===== src/rtl/dcm_rst_seq.sv =====
// dcm_rst_seq: reset/lock sequencer for a DCM_SP, running in the CLKIN domain.
// It pulses the DCM RST pin, waits for LOCKED, retries on timeout or stopped
// CLKIN, and holds the downstream reset until lock has been stable for
// HOLD_CYCLES cycles. The FSM state register is state_q (type state_e).
//
// Outputs are registered and decoded from state_d, so every output changes on
// the same clock edge as the state it belongs to.
module dcm_rst_seq #(
    parameter int RST_CYCLES   = 4,
    parameter int LOCK_TIMEOUT = 1024,
    parameter int HOLD_CYCLES  = 16,
    parameter int MAX_RETRIES  = 3
) (
    input  logic       clk,
    input  logic       rst,
    input  logic       dcm_locked,
    input  logic       dcm_clkin_stopped,
    output logic       dcm_rst,
    output logic       sys_rst,
    output logic       ready,
    output logic       fail,
    output logic [3:0] retry_cnt,
    output logic       lock_lost
);

    // One shared counter serves every timed state, so it is sized for the
    // longest interval and never wraps.
    localparam int MAX_A   = (RST_CYCLES > LOCK_TIMEOUT) ? RST_CYCLES : LOCK_TIMEOUT;
    localparam int MAX_CNT = (MAX_A > HOLD_CYCLES) ? MAX_A : HOLD_CYCLES;
    localparam int CNT_W   = (MAX_CNT > 2) ? $clog2(MAX_CNT) : 1;

    localparam logic [CNT_W-1:0] RST_LAST     = CNT_W'(RST_CYCLES - 1);
    localparam logic [CNT_W-1:0] TIMEOUT_LAST = CNT_W'(LOCK_TIMEOUT - 1);
    localparam logic [CNT_W-1:0] HOLD_LAST    = CNT_W'(HOLD_CYCLES - 1);
    localparam logic [3:0]       RETRY_MAX    = 4'(MAX_RETRIES);

    typedef enum logic [2:0] {
        S_RST  = 3'd0,
        S_WAIT = 3'd1,
        S_HOLD = 3'd2,
        S_RUN  = 3'd3,
        S_FAIL = 3'd4
    } state_e;

    state_e           state_q, state_d;
    logic [CNT_W-1:0] cnt_q, cnt_d;
    logic [3:0]       retry_q, retry_d;
    logic             lost_q, lost_d;
    logic             dcm_rst_q, dcm_rst_d;
    logic             sys_rst_q, sys_rst_d;
    logic             ready_q, ready_d;
    logic             fail_q, fail_d;

    // Two-stage synchronizers for the asynchronous DCM status pins.
    logic lock_meta_q, lock_meta_d, lock_sync_q, lock_sync_d;
    logic stop_meta_q, stop_meta_d, stop_sync_q, stop_sync_d;
    logic locked_s, stop_s;
    logic do_retry;

    assign locked_s = lock_sync_q;
    assign stop_s   = stop_sync_q;

    // Next-state, counter, retry bookkeeping and output decode.
    always_comb begin
        lock_meta_d = dcm_locked;
        lock_sync_d = lock_meta_q;
        stop_meta_d = dcm_clkin_stopped;
        stop_sync_d = stop_meta_q;
        state_d     = state_q;
        cnt_d       = cnt_q;
        retry_d     = retry_q;
        lost_d      = lost_q;
        do_retry    = 1'b0;

        case (state_q)
            S_RST: begin
                if (cnt_q == RST_LAST) begin
                    state_d = S_WAIT;
                    cnt_d   = '0;
                end else begin
                    cnt_d = cnt_q + CNT_W'(1);
                end
            end
            S_WAIT: begin
                // A stopped CLKIN beats a lock seen in the same cycle, and a
                // lock beats the timeout.
                if (stop_s) begin
                    do_retry = 1'b1;
                end else if (locked_s) begin
                    state_d = S_HOLD;
                    cnt_d   = '0;
                end else if (cnt_q == TIMEOUT_LAST) begin
                    do_retry = 1'b1;
                end else begin
                    cnt_d = cnt_q + CNT_W'(1);
                end
            end
            S_HOLD: begin
                if (!locked_s || stop_s) begin
                    do_retry = 1'b1;
                end else if (cnt_q == HOLD_LAST) begin
                    state_d = S_RUN;
                    retry_d = '0;
                end else begin
                    cnt_d = cnt_q + CNT_W'(1);
                end
            end
            S_RUN: begin
                // Losing lock after release re-sequences without using a retry.
                if (!locked_s || stop_s) begin
                    state_d = S_RST;
                    cnt_d   = '0;
                    lost_d  = 1'b1;
                end
            end
            S_FAIL: begin
                // Absorbing: only rst leaves this state.
            end
            default: begin
                state_d = S_RST;
                cnt_d   = '0;
            end
        endcase

        if (do_retry) begin
            cnt_d = '0;
            if (retry_q == RETRY_MAX) begin
                state_d = S_FAIL;
            end else begin
                state_d = S_RST;
                retry_d = retry_q + 4'd1;
            end
        end

        dcm_rst_d = (state_d == S_RST) || (state_d == S_FAIL);
        sys_rst_d = (state_d != S_RUN);
        ready_d   = (state_d == S_RUN);
        fail_d    = (state_d == S_FAIL);
    end

    // State, counter, synchronizer and output registers with synchronous reset.
    always_ff @(posedge clk) begin
        if (rst) begin
            state_q     <= S_RST;
            cnt_q       <= '0;
            retry_q     <= '0;
            lost_q      <= 1'b0;
            dcm_rst_q   <= 1'b1;
            sys_rst_q   <= 1'b1;
            ready_q     <= 1'b0;
            fail_q      <= 1'b0;
            lock_meta_q <= 1'b0;
            lock_sync_q <= 1'b0;
            stop_meta_q <= 1'b0;
            stop_sync_q <= 1'b0;
        end else begin
            state_q     <= state_d;
            cnt_q       <= cnt_d;
            retry_q     <= retry_d;
            lost_q      <= lost_d;
            dcm_rst_q   <= dcm_rst_d;
            sys_rst_q   <= sys_rst_d;
            ready_q     <= ready_d;
            fail_q      <= fail_d;
            lock_meta_q <= lock_meta_d;
            lock_sync_q <= lock_sync_d;
            stop_meta_q <= stop_meta_d;
            stop_sync_q <= stop_sync_d;
        end
    end

    assign dcm_rst   = dcm_rst_q;
    assign sys_rst   = sys_rst_q;
    assign ready     = ready_q;
    assign fail      = fail_q;
    assign retry_cnt = retry_q;
    assign lock_lost = lost_q;

endmodule

===== config.mk =====
export PLATFORM = ihp-sg13g2
export DESIGN_NAME = dcm_rst_seq
export DESIGN_NICKNAME = d
export VERILOG_FILES = /design/src/rtl/dcm_rst_seq.sv
export SDC_FILE = /design/constraint.sdc
export NUM_CORES = 1
export LEC_CHECK = 0
export BUFFER_PORTS_ARGS = -buffer_cell sg13g2_buf_4
export CAP_MARGIN = 10
export CORE_MARGIN = 30
export CORE_UTILIZATION = 60
export DETAILED_ROUTE_END_ITERATION = 16
export PLACE_DENSITY = 0.92
export SLEW_MARGIN = 5
export SYNTH_ARGS = -nofsm -noshare
export SYNTH_HDL_FRONTEND = slang
export SYNTH_SLANG_ARGS = --single-unit

===== constraint.sdc =====
create_clock -name clk -period 2 [get_ports clk]
set_input_delay 0.1 -clock clk [delete_from_list [all_inputs] [get_ports clk]]
set_output_delay 0.1 -clock clk [all_outputs]
set_load 0.02 [all_outputs]

===== ihp-sg13g2_excerpts/config.mk =====
# From ihp-sg13g2/config.mk (excerpt)
# The design's config.mk overrides what is set with ?=.
export DONT_USE_CELLS += \
sg13g2_lgcp_1 \
sg13g2_sighold \
sg13g2_slgcp_1 \
sg13g2_dfrbp_2
export MIN_ROUTING_LAYER    ?= Metal2
export MAX_ROUTING_LAYER    ?= Metal5

===== ihp-sg13g2_excerpts/tech.lef =====
# From ihp-sg13g2/lef/sg13g2_tech.lef (excerpt)
LAYER Metal2
  TYPE ROUTING ;
  DIRECTION VERTICAL ;
  PITCH 0.48 ;
  WIDTH 0.20 ;
END Metal2
LAYER Metal3
  TYPE ROUTING ;
  DIRECTION HORIZONTAL ;
  PITCH 0.42 ;
  WIDTH 0.20 ;
END Metal3
LAYER Metal4
  TYPE ROUTING ;
  DIRECTION VERTICAL ;
  PITCH 0.48 ;
  WIDTH 0.20 ;
END Metal4
LAYER Metal5
  TYPE ROUTING ;
  DIRECTION HORIZONTAL ;
  PITCH 0.42 ;
  WIDTH 0.20 ;
END Metal5
# From ihp-sg13g2/lef/sg13g2_stdcell.lef (excerpt)
SITE CoreSite
  CLASS CORE ;
  SIZE 0.48 BY 3.78 ;
END CoreSite

===== ihp-sg13g2_excerpts/setRC.tcl =====
# From ihp-sg13g2/setRC.tcl (excerpt)
# kohm/um and pF/um, for estimates until the routed wires are extracted.
set_layer_rc -layer Metal2 -resistance 2.53519E-03 -capacitance 1.69121E-04
set_layer_rc -layer Metal3 -resistance 1.54329E-03 -capacitance 1.82832E-04
set_layer_rc -layer Metal4 -resistance 6.31424E-04 -capacitance 1.66454E-04
set_layer_rc -layer Metal5 -resistance 6.84051E-04 -capacitance 8.57431E-05
set_wire_rc -signal -resistance 2.07259E-03 -capacitance 1.73072E-04
set_wire_rc -clock -resistance 2.48603E-03 -capacitance 1.44812E-04

===== ihp-sg13g2_excerpts/cells.lib =====
/* An excerpt, not the whole library; the values are those that the flow read. Cells: for some kinds
   of gate, the type with the most instances after synthesis of the first run. Some cells of the
   worst setup path after layout of the first run are included. Delay tables are given for some arcs
   of that path, cut to the rows and columns near its slews and loads. Where several tables fit an
   arc's edges, the slowest sets its delay; tables that set no delay on this path are left out. The
   other tables are samples, cut to their first index points. Everything else is left out. */
/* ihp-sg13g2/lib/sg13g2_stdcell_typ_1p20V_25C.lib */
library (sg13g2_stdcell_typ_1p20V_25C) {
  delay_model : table_lookup;
  capacitive_load_unit (1,pf);
  leakage_power_unit : "1pW";
  time_unit : "1ns";
  voltage_unit : "1V";
  nom_temperature : 25;
  nom_voltage : 1.2;
  operating_conditions (sg13g2_stdcell_typ_1p20V_25C) {
    process : 1;
    temperature : 25;
    voltage : 1.2;
  }
  power_lut_template (POWER_7x7ds1) {
    variable_1 : input_transition_time;
    variable_2 : total_output_net_capacitance;
  }
  lu_table_template (TIMING_DELAY_7x7ds1) {
    variable_1 : input_net_transition;
    variable_2 : total_output_net_capacitance;
  }
  power_lut_template (passive_POWER_7x1ds1) {
    variable_1 : input_transition_time;
  }
  cell (sg13g2_a21oi_1) {
    area : 9.072;
    cell_leakage_power : 114.477;
    pin (Y) {
      direction : "output";
      function : "!((A1*A2)+B1)";
      max_capacitance : 0.3;
      internal_power () {
        related_pin : "B1";
        rise_power (POWER_7x7ds1) {
          index_1 ("0.0186, 0.0966");
          index_2 ("0.001, 0.0234");
          values ( \
            "0.00220478, 0.00264468", \
            "0.00214634, 0.00240001" \
          );
        }
      }
    }
    pin (A1) {
      direction : "input";
      capacitance : 0.00301392;
    }
    pin (A2) {
      direction : "input";
      capacitance : 0.00304949;
    }
    pin (B1) {
      direction : "input";
      capacitance : 0.00287829;
    }
  }
  cell (sg13g2_a22oi_1) {
    area : 10.8486;
    pin (Y) {
      direction : "output";
      function : "!((A1*A2)+(B1*B2))";
      max_capacitance : 0.3;
      timing () {
        related_pin : "A1";
        timing_sense : negative_unate;
        timing_type : combinational;
        when : "(A2 * B1)";
        cell_fall (TIMING_DELAY_7x7ds1) {
          index_1 ("0.0966, 0.174");
          index_2 ("0.0234, 0.039");
          values ( \
            "0.181709, 0.246306", \
            "0.219119, 0.286968" \
          );
        }
      }
    }
    pin (A1) {
      direction : "input";
      capacitance : 0.00310361;
    }
    pin (A2) {
      direction : "input";
      capacitance : 0.00309569;
    }
    pin (B1) {
      direction : "input";
      capacitance : 0.00303787;
    }
    pin (B2) {
      direction : "input";
      capacitance : 0.00301539;
    }
  }
  cell (sg13g2_buf_1) {
    area : 7.2576;
    pin (X) {
      direction : "output";
      function : "A";
      max_capacitance : 0.3;
      timing () {
        related_pin : "A";
        timing_sense : positive_unate;
        timing_type : combinational;
        cell_rise (TIMING_DELAY_7x7ds1) {
          index_1 ("0.0186, 0.0966, 0.174, 0.3294");
          index_2 ("0.0234, 0.039, 0.0648");
          values ( \
            "0.115315, 0.158891, 0.230819", \
            "0.149228, 0.192875, 0.26469", \
            "0.170779, 0.214343, 0.286279", \
            "0.202704, 0.246186, 0.317797" \
          );
        }
      }
    }
    pin (A) {
      direction : "input";
      capacitance : 0.00226339;
    }
  }
  cell (sg13g2_dfrbpq_1) {
    area : 48.9888;
    cell_leakage_power : 510.516;
    pin (Q) {
      direction : "output";
      function : "IQ";
      max_capacitance : 0.3;
      timing () {
        related_pin : "CLK";
        timing_sense : non_unate;
        timing_type : rising_edge;
        cell_rise (TIMING_DELAY_7x7ds1) {
          index_1 ("0.0186, 0.0966, 0.174");
          index_2 ("0.001, 0.0234, 0.039");
          values ( \
            "0.156312, 0.221556, 0.264872", \
            "0.193883, 0.259702, 0.303134", \
            "0.219552, 0.28525, 0.328671" \
          );
        }
      }
    }
    pin (CLK) {
      direction : "input";
      capacitance : 0.00276968;
      internal_power () {
        rise_power (passive_POWER_7x1ds1) {
          index_1 ("0.0186, 0.0966, 0.174");
          values ( \
            "0.0110468, 0.0106605, 0.0106869" \
          );
        }
      }
    }
    pin (D) {
      direction : "input";
      capacitance : 0.00141962;
    }
    pin (RESET_B) {
      direction : "input";
      capacitance : 0.00508666;
    }
    ff (IQ,IQN) {
      clear : "RESET_B'";
      clocked_on : "CLK";
      next_state : "D";
    }
  }
  cell (sg13g2_inv_1) {
    area : 5.4432;
    cell_leakage_power : 63.0032;
    pin (Y) {
      direction : "output";
      function : "!(A)";
      max_capacitance : 0.3;
    }
    pin (A) {
      direction : "input";
      capacitance : 0.00286745;
    }
  }
  cell (sg13g2_nand4_1) {
    area : 10.8864;
    pin (Y) {
      direction : "output";
      function : "!(A*B*C*D)";
      max_capacitance : 0.3;
      timing () {
        related_pin : "B";
        timing_sense : negative_unate;
        timing_type : combinational;
        cell_fall (TIMING_DELAY_7x7ds1) {
          index_1 ("0.0966, 0.174, 0.3294");
          index_2 ("0.0234, 0.039");
          values ( \
            "0.281225, 0.404159", \
            "0.311595, 0.435433", \
            "0.366828, 0.495835" \
          );
        }
      }
    }
    pin (A) {
      direction : "input";
      capacitance : 0.00287103;
    }
    pin (B) {
      direction : "input";
      capacitance : 0.00301034;
    }
    pin (C) {
      direction : "input";
      capacitance : 0.00302907;
    }
    pin (D) {
      direction : "input";
      capacitance : 0.00299934;
    }
  }
  cell (sg13g2_nor2_1) {
    area : 7.2576;
    cell_leakage_power : 82.9235;
    pin (Y) {
      direction : "output";
      function : "!(A+B)";
      max_capacitance : 0.3;
    }
    pin (A) {
      direction : "input";
      capacitance : 0.00304068;
    }
    pin (B) {
      direction : "input";
      capacitance : 0.00291906;
    }
  }
  cell (sg13g2_nor3_2) {
    area : 16.3296;
    pin (Y) {
      direction : "output";
      function : "!(A+B+C)";
      max_capacitance : 0.6;
      timing () {
        related_pin : "B";
        timing_sense : negative_unate;
        timing_type : combinational;
        cell_rise (TIMING_DELAY_7x7ds1) {
          index_1 ("0.174, 0.3294, 0.6408");
          index_2 ("0.001, 0.0468");
          values ( \
            "0.103805, 0.324675", \
            "0.121817, 0.374676", \
            "0.144463, 0.459076" \
          );
        }
      }
    }
    pin (A) {
      direction : "input";
      capacitance : 0.00575969;
    }
    pin (B) {
      direction : "input";
      capacitance : 0.0057518;
    }
    pin (C) {
      direction : "input";
      capacitance : 0.00557185;
    }
  }
  cell (sg13g2_o21ai_1) {
    area : 9.072;
    cell_leakage_power : 126.64;
    pin (Y) {
      direction : "output";
      function : "!((A1+A2)*B1)";
      max_capacitance : 0.3;
    }
    pin (A1) {
      direction : "input";
      capacitance : 0.00337155;
    }
    pin (A2) {
      direction : "input";
      capacitance : 0.0033406;
    }
    pin (B1) {
      direction : "input";
      capacitance : 0.00320963;
    }
  }
}

Word-level counts from Yosys, hierarchy flattened
Index checks and enable logic that the tools add are counted.
{ "word_totals": {"mem_bits_ro": 0, "ram_bits": 0, "mem_count": 0, "latchBits": 0, "inputBits": 4, "reg_bits": 26} }
{ "classes": {"n_reduce_logical": 8, "order_cmp": 0, "mux": 27, "bitwise_logic": 1, "n_mul": 0, "n_div": 0, "n_eq_ne": 16, "shift": 0, "addsub": 2} }
{ "op_table": {"columns": ["op", "n"], "rows": [
  ["two-way mux 10 bit", 7],
  ["case mux 10 bit (5 select lines)", 1],
  ["two-way mux 3 bit", 8],
  ["two-way mux 4 bit", 5],
  ["case mux 3 bit (5 select lines)", 1],
  ["adder 10 x 1 -> 10 bit (second input constant)", 1],
  ["equality test 10 bit (second input constant)", 1],
  ["equality test 10 x 2 -> 1 bit (second input constant)", 1],
  ["equality test 10 x 4 -> 1 bit (second input constant)", 1],
  ["equality test 3 x 2 -> 1 bit (second input constant)", 3],
  ["!= test 2 bit (second input constant)", 4],
  ["equality test 3 bit (second input constant)", 2],
  ["zero test 3 bit", 2],
  ["AND reduction 6 bit", 1],
  ["adder 4 x 1 -> 4 bit (second input constant)", 1],
  ["equality test 4 x 2 -> 1 bit (second input constant)", 1],
  ["two-way mux 1 bit", 4],
  ["equality test 3 x 1 -> 1 bit (second input constant)", 1],
  ["!= test 3 x 2 -> 1 bit (second input constant)", 1],
  ["!= test 3 bit (second input constant)", 1],
  ["logical OR 1 bit", 2],
  ["case mux 1 bit (2 select lines)", 1],
  ["AND reduction 2 bit", 1],
  ["OR reduction 2 bit", 1],
  ["2 further kinds", 2]
]} }

Longest topological paths before layout
Gate-level depths: netlist of the first run.
{ "depth": {"depth_word": 8, "mapped_depth": 8, "ltp_nobuf": 5} }

Worst setup path after synthesis of the first run
OpenSTA, ideal clock, no wires.
{ "synth_timing": {"path_kind": "register -> register", "from": "reg cnt_q[0]", "to": "reg retry_q[3] (netlist: retry_cnt[3])", "slack_ns": 0.826, "setup_time_ns": 0.122, "arrival_ns": 1.052, "required_ns": 1.878, "stages_incl_launch_ff": 7, "period_less_slack_ns": 1.174, "path_cell_list": "dfrbpq_1 > nand4_1 > nor3_2 > a22oi_1 > buf_4 > nor3_2 > mux2_1"} }
{ "synth_between": {"elab_chain_len": 6} }
{ "synth_rtl": {"columns": ["item", "line", "source"], "rows": [
  ["from (decl)", "46", "logic [CNT_W-1:0] cnt_q, cnt_d;"],
  ["from (signal assigned)", "158", "cnt_q <= cnt_d;"],
  ["equality test 10 bit or equality test 10 x 4 -> 1 bit (tied branches)", "92, 101", null],
  ["two-way mux 1 bit or two-way mux 4 bit (tied branches)", "92, 101", null],
  ["two-way mux 1 bit or two-way mux 4 bit (tied branches)", "89, 99", null],
  ["two-way mux 1 bit or two-way mux 4 bit (tied branches)", "87, 75", null],
  ["case mux 1 bit (2 select lines) or two-way mux 4 bit (tied branches)", "75, 127", null],
  ["two-way mux 4 bit *", "125", "if (do_retry) begin"],
  ["to (signal assigned)", "159", "retry_q <= retry_d;"],
  ["to (decl)", "47", "logic [3:0] retry_q, retry_d;"]
]} }
Mark *: on every way between the ends. The rest lies on a longest branch, timed or not.
A chain may end at the register's enable or synchronous reset.

Worst setup path in the final report of the first run
{ "layout_timing": {"from": "reg cnt_q[0]", "to": "reg cnt_q[5]"} }
{ "layout_between": {"elab_chain_len": 6} }
{ "layout_rtl": {"columns": ["item"], "rows": [
  ["parallel branches: the longest is 6 deep, another holds adder 10 x 1 -> 10 bit"]
]} }
Several ways; the timed one is not identified. The select of a mux whose other input is x is not followed.

Cells and area after synthesis of the first run, for the excerpt's cell types
{ "synth_cell_usage": {"columns": ["cell_type", "n", "total_area_um2"], "rows": [
  ["dfrbpq_1", 25, 1224.7],
  ["nor2_1", 17, 123.4],
  ["a21oi_1", 15, 136.1],
  ["inv_1", 12, 65.3],
  ["o21ai_1", 11, 99.8],
  ["nand4_1", 5, 54.4],
  ["nor3_2", 2, 32.7],
  ["buf_1", 2, 14.5],
  ["a22oi_1", 1, 10.8],
  ["other types (24)", 72, 760.2],
  ["total", 162, 2522.0]
]} }

Slew, load and delay along the final worst setup path of the first run
With extracted wires. A load is pins plus wire; the timer also models wire resistance, so a delay can differ from the table's value at that load.
{ "layout_launch": {"path_kind": "register -> register", "launch_clock_arrival_ns": 0.2069} }
{ "layout_arcs": {"columns": ["cell_type", "pins", "edges", "input_wire_delay_ns", "in_slew_ns", "output_load_pF", "arc_delay_ns", "out_arrival_ns"], "rows": [
  ["dfrbpq_1", "CLK->Q", "rise->rise", 0.0000, 0.0786, 0.0221, 0.2470, 0.4539],
  ["nand4_1", "B->Y", "rise->fall", 0.0003, 0.0969, 0.0266, 0.3061, 0.7603],
  ["nor3_2", "B->Y", "fall->rise", 0.0002, 0.3130, 0.0154, 0.1983, 0.9589],
  ["a22oi_1", "A1->Y", "rise->fall", 0.0002, 0.1565, 0.0366, 0.2669, 1.2260],
  ["nand2b_2", "B->Y", "fall->rise", 0.0002, 0.2357, 0.0388, 0.1598, 1.3860],
  ["buf_1", "A->X", "rise->rise", 0.0009, 0.1373, 0.0337, 0.1891, 1.5760],
  ["nor3_1", "A->Y", "rise->fall", 0.0003, 0.1432, 0.0032, 0.0775, 1.6539]
]} }
{ "layout_path_end": {"arrival_ns": 1.6539, "required_ns": 2.0829, "slack_ns": 0.4290} }

==> results.json, run 1 <==
{
  "synthCells": 162,
  "setup_tns_ns": 0,
  "grt_usage": 0.03718,
  "required_ns": 2.08,
  "worst_pin_slew_ns": 0.3550,
  "netlist_area_sq_um": 2522,
  "cts_buffer_depth": 2,
  "hp-class": "in2reg",
  "ant_nets": 0,
  "internal_power_mw": 0.7440,
  "routed_wl_um": 4162,
  "cts-resized-gates": 0,
  "hold_viol_final": 0,
  "min_period_ns": 1.571,
  "die_area_sq_um": 15580,
  "max_freq_mhz": 636.5,
  "critPathArrivalTime_ns": 1.65,
  "hold_depth": 2,
  "seqPwrFrac": 0.779,
  "setup_violations": 0,
  "syn2layout_area_growth_pct": 15.18,
  "wl_per_cell_um": 20.20,
  "viasPerCell": 6.194,
  "synth_comb_area_leader": "simple AND/OR/NAND/NOR gates",
  "synth_mux_area_frac": 0.007194,
  "cp-start-kind": "flip-flop",
  "placed_area_sq_um": 2843,
  "yosys.area_share.simple": 0.3137,
  "comb_power_share": 0.043,
  "grt_pass1_vias": 1176,
  "end_kind": "flip-flop",
  "antenna_cells": 0,
  "post-cts-setup-buffers": 0,
  "criticalPathCategory": "reg2reg",
  "yosysWarnings": 1,
  "vias": 1276,
  "final_cell_mix": "25 x dfrbpq_1, 25 x tiehi, 17 x nor2_1",
  "status": "complete, no violations",
  "cp_max_fo": 8,
  "synth-compound-area-share": 0.1309,
  "slew_headroom": 0.8584,
  "taps": 0,
  "cts_sinks": 25,
  "hold_start": "dcm_locked",
  "nets": 209,
  "die_h_um": 124.8,
  "cts_hold_buf": 0,
  "die_width_um": 124.8,
  "clock_skew_ns": 0.01209,
  "r2r_start": "cnt_q[0]$_SDFFE_PP0P_",
  "cellPowerDensity_nw_per_um2": 300.3,
  "coreArea_sq_um": 4133,
  "clk_pin_slew_ns": 0.08,
  "r2r_cells": 6,
  "regToRegSetupSlack_ns": 0.43,
  "clock_latency_ns": 0.21,
  "ys_seq_area_frac": 0.4856,
  "p_leak_nw": 92.25,
  "cts_buffers": 5,
  "cts_htree_levels": 2,
  "dr.pass1.iters": 4,
  "drv_fanout": 0,
  "final_cells": 206,
  "io_buffer_count": 12,
  "switchingPower_mw": 0.1282,
  "grt_first_pass_wirelength_um": 6717,
  "drt-initial-drc-count": 163,
  "worstReg2RegEnd": "cnt_q[5]$_SDFFE_PP0P_",
  "fin_crit_sh": 0.7855,
  "grt_overflow": 0,
  "placedCellCount": 198,
  "p_sw_frac": 0.1470,
  "slew_viol_final": 0,
  "drv_cap": 0,
  "post-route-util": 0.7028,
  "rsz0062_at_grt": "false",
  "drc": 0,
  "ir_drop_mv": 3.932,
  "clock_power_share": 0.178,
  "gp_congestion": 0.4769,
  "cts_tree": "built",
  "synth_xor_area_frac": 0.005755,
  "min_to": "lock_meta_q$_SDFF_PP0_",
  "rows": 17,
  "drive_gt1_frac": 0.1117,
  "cts_root_buffer": "buf_2",
  "synth_seq_cells": 25,
  "grt_max_degree": 9,
  "hpwl_um": 3312,
  "ios": 13,
  "synth_cell_types": 33,
  "start_util": 0.6102,
  "syn_avg_cell_area_sq_um": 15.57,
  "stdcell_area_sq_um": 2905,
  "antenna_found_initial": 0
}
## through the flow
stage,total power [mW],hold WS (ns),worst slack [ns]
detailed placement,0.7293,0.2549,0.5120
global placement,0.7275,0.2500,0.5867
CTS,0.8745,0.03635,0.4751
finish,0.8722,0.04309,0.4290
floorplan,0.7203,0.1901,0.8258
global route,0.8966,0.02001,0.2956
## synthesized netlist by cell type
master | n | area share
a21oi_1 | 15 | 0.054
nand3b_1 | 5 | 0.025
o21ai_1 | 11 | 0.040
nor3_2 | 2 | 0.013
a22oi_1 | 1 | 0.0043
nand3_1 | 9 | 0.032
tiehi | 1 | 0.0029
a21o_1 | 2 | 0.010
a221oi_1 | 4 | 0.023
xnor2_1 | 1 | 0.0058
buf_1 | 2 | 0.0058
or4_1 | 1 | 0.0058
or2_2 | 1 | 0.0043
mux2_1 | 1 | 0.0072
and3_1 | 2 | 0.010
inv_1 | 12 | 0.026
and2_1 | 3 | 0.011
dfrbpq_1 | 25 | 0.49
nand2b_1 | 4 | 0.014
or3_2 | 2 | 0.012
buf_8 | 1 | 0.0094
nand2_1 | 9 | 0.026
or3_1 | 1 | 0.0050
and4_1 | 1 | 0.0058
nor2b_1 | 7 | 0.025
nand2b_2 | 1 | 0.0058
buf_2 | 2 | 0.0072
nand4_1 | 5 | 0.022
buf_4 | 1 | 0.0058
nor3_1 | 9 | 0.032
nor2_1 | 17 | 0.049
nor4_1 | 2 | 0.0086
or2_1 | 2 | 0.0072
## registers in the layout, summed over array words and instances (netlist names)
| name | count |
|---|---|
| cnt_q | 10 |
| dcm_rst | 1 |
| fail | 1 |
| lock_lost | 1 |
| lock_meta_q | 1 |
| lock_sync_q | 1 |
| ready | 1 |
| retry_cnt | 4 |
| state_q | 2 |
| stop_meta_q | 1 |
| stop_s | 1 |
| sys_rst | 1 |
## final cells by class
type	count	area, sq um
flip-flops and latches	25	1225
tie cells	25	181.4
repair buffers	18	217.7
multi-input cells	118	1154
inverters	12	65.32
fillers	192	1228
clock buffers	5	45.36
clock inverters	3	16.33
## worst max-delay path by stage
stage | startpoint | end | cells after the start
after floorplan | cnt_q[0]$_SDFFE_PP0P_ | retry_cnt[3]$_SDFF_PP0_ | 6
after global placement | cnt_q[0]$_SDFFE_PP0P_ | cnt_q[3]$_SDFFE_PP0P_ | 6
after detailed placement | cnt_q[0]$_SDFFE_PP0P_ | cnt_q[3]$_SDFFE_PP0P_ | 6
after CTS | cnt_q[0]$_SDFFE_PP0P_ | cnt_q[5]$_SDFFE_PP0P_ | 6
after global routing | cnt_q[0]$_SDFFE_PP0P_ | cnt_q[7]$_SDFFE_PP0P_ | 6
final | cnt_q[0]$_SDFFE_PP0P_ | cnt_q[5]$_SDFFE_PP0P_ | 6
## critical path: stages (launching register included)
cell,delay [ns]
dfrbpq_1,0.25
nand4_1,0.31
nor3_2,0.20
a22oi_1,0.27
nand2b_2,0.16
buf_1,0.19
nor3_1,0.08
## power by group through the flow
stage	clock, mW	sequential (mW)	combinational [mW]
2_1_floorplan	0	0.692	0.0282
3_3_place_gp	0	0.692	0.0353
3_5_place_dp	0	0.693	0.0366
4_1_cts	0.159	0.679	0.0367
5_1_grt	0.177	0.678	0.0420
6_report	0.155	0.679	0.0379
## layer usage
metal,up-vias,share of wire,wire (um),track usage
Metal5,-,0.00072,3,0
Metal4,2,0.084,351,0
Metal3,72,0.41,1727,0.05690
Metal2,557,0.50,2079,0.09632
Metal1,645,-,-,-
## logic make-up after synthesis
group | count (synthesis)
AO/OA/AOI/OAI | 33
XOR/XNOR | 1
buffers and inverters | 18
flip-flops | 25
multiplexers | 1
other | 1
AND/OR/NAND/NOR | 83
Power figures use the tool's default switching activity.
==> run 2: changes to the inputs <==
--- a/config.mk
+++ b/config.mk
@@ -8,9 +8,9 @@
 export BUFFER_PORTS_ARGS = -buffer_cell sg13g2_buf_4
 export CAP_MARGIN = 10
 export CORE_MARGIN = 30
-export CORE_UTILIZATION = 60
+export CORE_UTILIZATION = 52
 export DETAILED_ROUTE_END_ITERATION = 16
-export PLACE_DENSITY = 0.92
+export PLACE_DENSITY = 0.85
 export SLEW_MARGIN = 5
 export SYNTH_ARGS = -nofsm -noshare
 export SYNTH_HDL_FRONTEND = slang
==> constraint.sdc (replaced) <==
create_clock -name clk -period 1.25 [get_ports clk]
set_input_delay 0.0625 -clock clk [delete_from_list [all_inputs] [get_ports clk]]
set_output_delay 0.0625 -clock clk [all_outputs]
set_load 0.02 [all_outputs]
==> results.json, run 2 (synthesis results as in run 1) <==
{
  "setup_violations": 0,
  "fin_crit_sh": 0.9455,
  "grt_first_pass_wirelength_um": 7250,
  "end_kind": "flip-flop",
  "syn2layout_area_growth_pct": 24.96,
  "hold_viol_final": 0,
  "timing.hold.ws_ns": 0.2610,
  "p_sw_frac": 0.1498,
  "coreArea_sq_um": 4703,
  "status": "complete, no violations",
  "cts_htree_levels": 2,
  "nets": 233,
  "viasPerCell": 5.857,
  "grt_max_degree": 9,
  "cellPowerDensity_nw_per_um2": 449.4,
  "timing.final.ws_setup_ns": 0.06808,
  "criticalPathCategory": "reg2reg",
  "slowest_stage": "dfrbpq_2",
  "die_h_um": 129.6,
  "rows": 18,
  "min_period_ns": 1.182,
  "hp-class": "reg2reg",
  "cts_buffer_depth": 2,
  "ir_drop_mv": 4.855,
  "clock_power_share": 0.177,
  "antenna_cells": 0,
  "critPathArrivalTime_ns": 1.27,
  "drive_gt1_frac": 0.1609,
  "drt-metal2-wl_um": 2345,
  "cts_root_buffer": "buf_2",
  "p_leak_nw": 114.9,
  "wl_metal4_um": 400,
  "grt_overflow": 0,
  "grt_usage": 0.03666,
  "slew_viol_final": 0,
  "routed_wl_um": 4613,
  "p_total_mw": 1.416,
  "worst_path_largest_cell_delay_ns": 0.22,
  "dr.pass1.iters": 5,
  "vias": 1347,
  "multi_input_area_sq_um": 1159,
  "grt_pass1_vias": 1182,
  "wl_per_cell_um": 20.06,
  "final_cell_mix": "25 x tiehi, 21 x buf_1, 20 x dfrbpq_1",
  "final_common_cell": "tiehi",
  "antenna_found_initial": 0,
  "clk_pin_slew_ns": 0.08,
  "preCtsSetupSlack_ns": 0.03281,
  "drt-initial-drc-count": 107,
  "slew_headroom": 0.9085,
  "ant_nets": 0,
  "hpwl_um": 3649,
  "drc": 0,
  "top_register": "cnt_q",
  "taps": 0,
  "die_width_um": 129.6,
  "clock_latency_ns": 0.21,
  "start_util": 0.5363,
  "clock_skew_ns": 0.009149,
  "cts_tree": "built",
  "drv_fanout": 0,
  "nFillCells": 226,
  "crit_family": "simple AND/OR/NAND/NOR gates",
  "cp-start-kind": "flip-flop",
  "drv_cap": 0,
  "worst_pin_slew_ns": 0.2293,
  "cp_max_fo": 8,
  "wl_metal3_um": 1831,
  "cts_sinks": 25,
  "max_freq_mhz": 846.1,
  "regArea_sq_um": 1234,
  "internal_power_mw": 1.204,
  "cts_buffers": 5,
  "crit_buf_inv": 2,
  "die_area_sq_um": 16810,
  "ios": 13,
  "gp_congestion": 0.4884,
  "switchingPower_mw": 0.2122,
  "seqPwrFrac": 0.769,
  "largest_register_ff_count": 10,
  "cp_cell_sequence": "nand4_1 > nor3_2 > a22oi_1 > buf_4 > nand2b_2 > buf_1 > or3_1",
  "required_ns": 1.34,
  "comb_power_share": 0.053,
  "io_buffer_count": 12
}
run 2: changes by cell type in the layout (fill, tap and decap cells not counted), sizes merged:
cell	before	now
buf	23	44
dlygate4sd3	0	3
run 2: timing repair:
action                                  4_1_cts  5_1_grt
hold buffers                                  3        0
resized for setup                             0       12
endpoints found under the setup margin        0       14
setup buffers                                 0       11
endpoints found under the hold margin         3        0
run 2: area by class of cell:
type / count / share of cell area
Timing Repair Buffer: 42 / 0.1428
Clock inverter: 3 / 0.005181
Inverter: 12 / 0.02073
Tie cell: 25 / 0.05757
Clock buffer: 5 / 0.01439
Multi-Input combinational cell: 118 / 0.3679
Sequential cell: 25 / 0.3915
run 2: worst register-to-register path: cells and delay by family (launching register included):
| family | cells | stage delay, ns |
|---|---|---|
| buffers and inverters | 2 | 0.23 |
| and+or+nand+nor | 4 | 0.50 |
| DFF | 1 | 0.22 |
| AOI/OAI and AO/OA | 1 | 0.10 |
run 2: power by group through the flow:
stage,Clock [mW],Sequential (mW),Combinational [mW]
6_report,0.251,1.09,0.0754
5_1_grt,0.292,1.09,0.0825
4_1_cts,0.268,1.08,0.0673
3_5_place_dp,0,1.11,0.0613
3_3_place_gp,0,1.11,0.0590
2_1_floorplan,0,1.11,0.0450
run 2: path summary, 6_finish.rpt:
check / from / to / slack [ns] / cells after the start
hold reg to reg: stop_meta_q$_SDFF_PP0_ / stop_s$_SDFF_PP0_ / 0.26 / 1
hold / removal: stop_meta_q$_SDFF_PP0_ / stop_s$_SDFF_PP0_ / 0.26 / 1
setup / recovery: cnt_q[1]$_SDFFE_PP0P_ / sys_rst$_SDFF_PP1_ / 0.07 / 7
setup reg to reg: cnt_q[1]$_SDFFE_PP0P_ / sys_rst$_SDFF_PP1_ / 0.07 / 7
run 2: metal layers:
metal,up-vias,track usage,share of wire
Metal1,695,-,-
Metal2,570,0.09461,0.51
Metal3,79,0.05479,0.40
Metal4,3,0.002126,0.087
Metal5,-,0,0.0078
run 2: stage by stage:
stage | util | setup TNS [ns] | instance area (sq um) | cells
4_1_cts | 0.6443 | 0 | 3030 | 219
2_1_floorplan | - | 0 | 2696 | 186
3_3_place_gp | 0.6208 | 0 | 2919 | 208
3_5_place_dp | 0.6208 | 0 | 2919 | 208
6_report | 0.6701 | 0 | 3152 | 230
5_1_grt | 0.6701 | -0.04771 | 3152 | 230
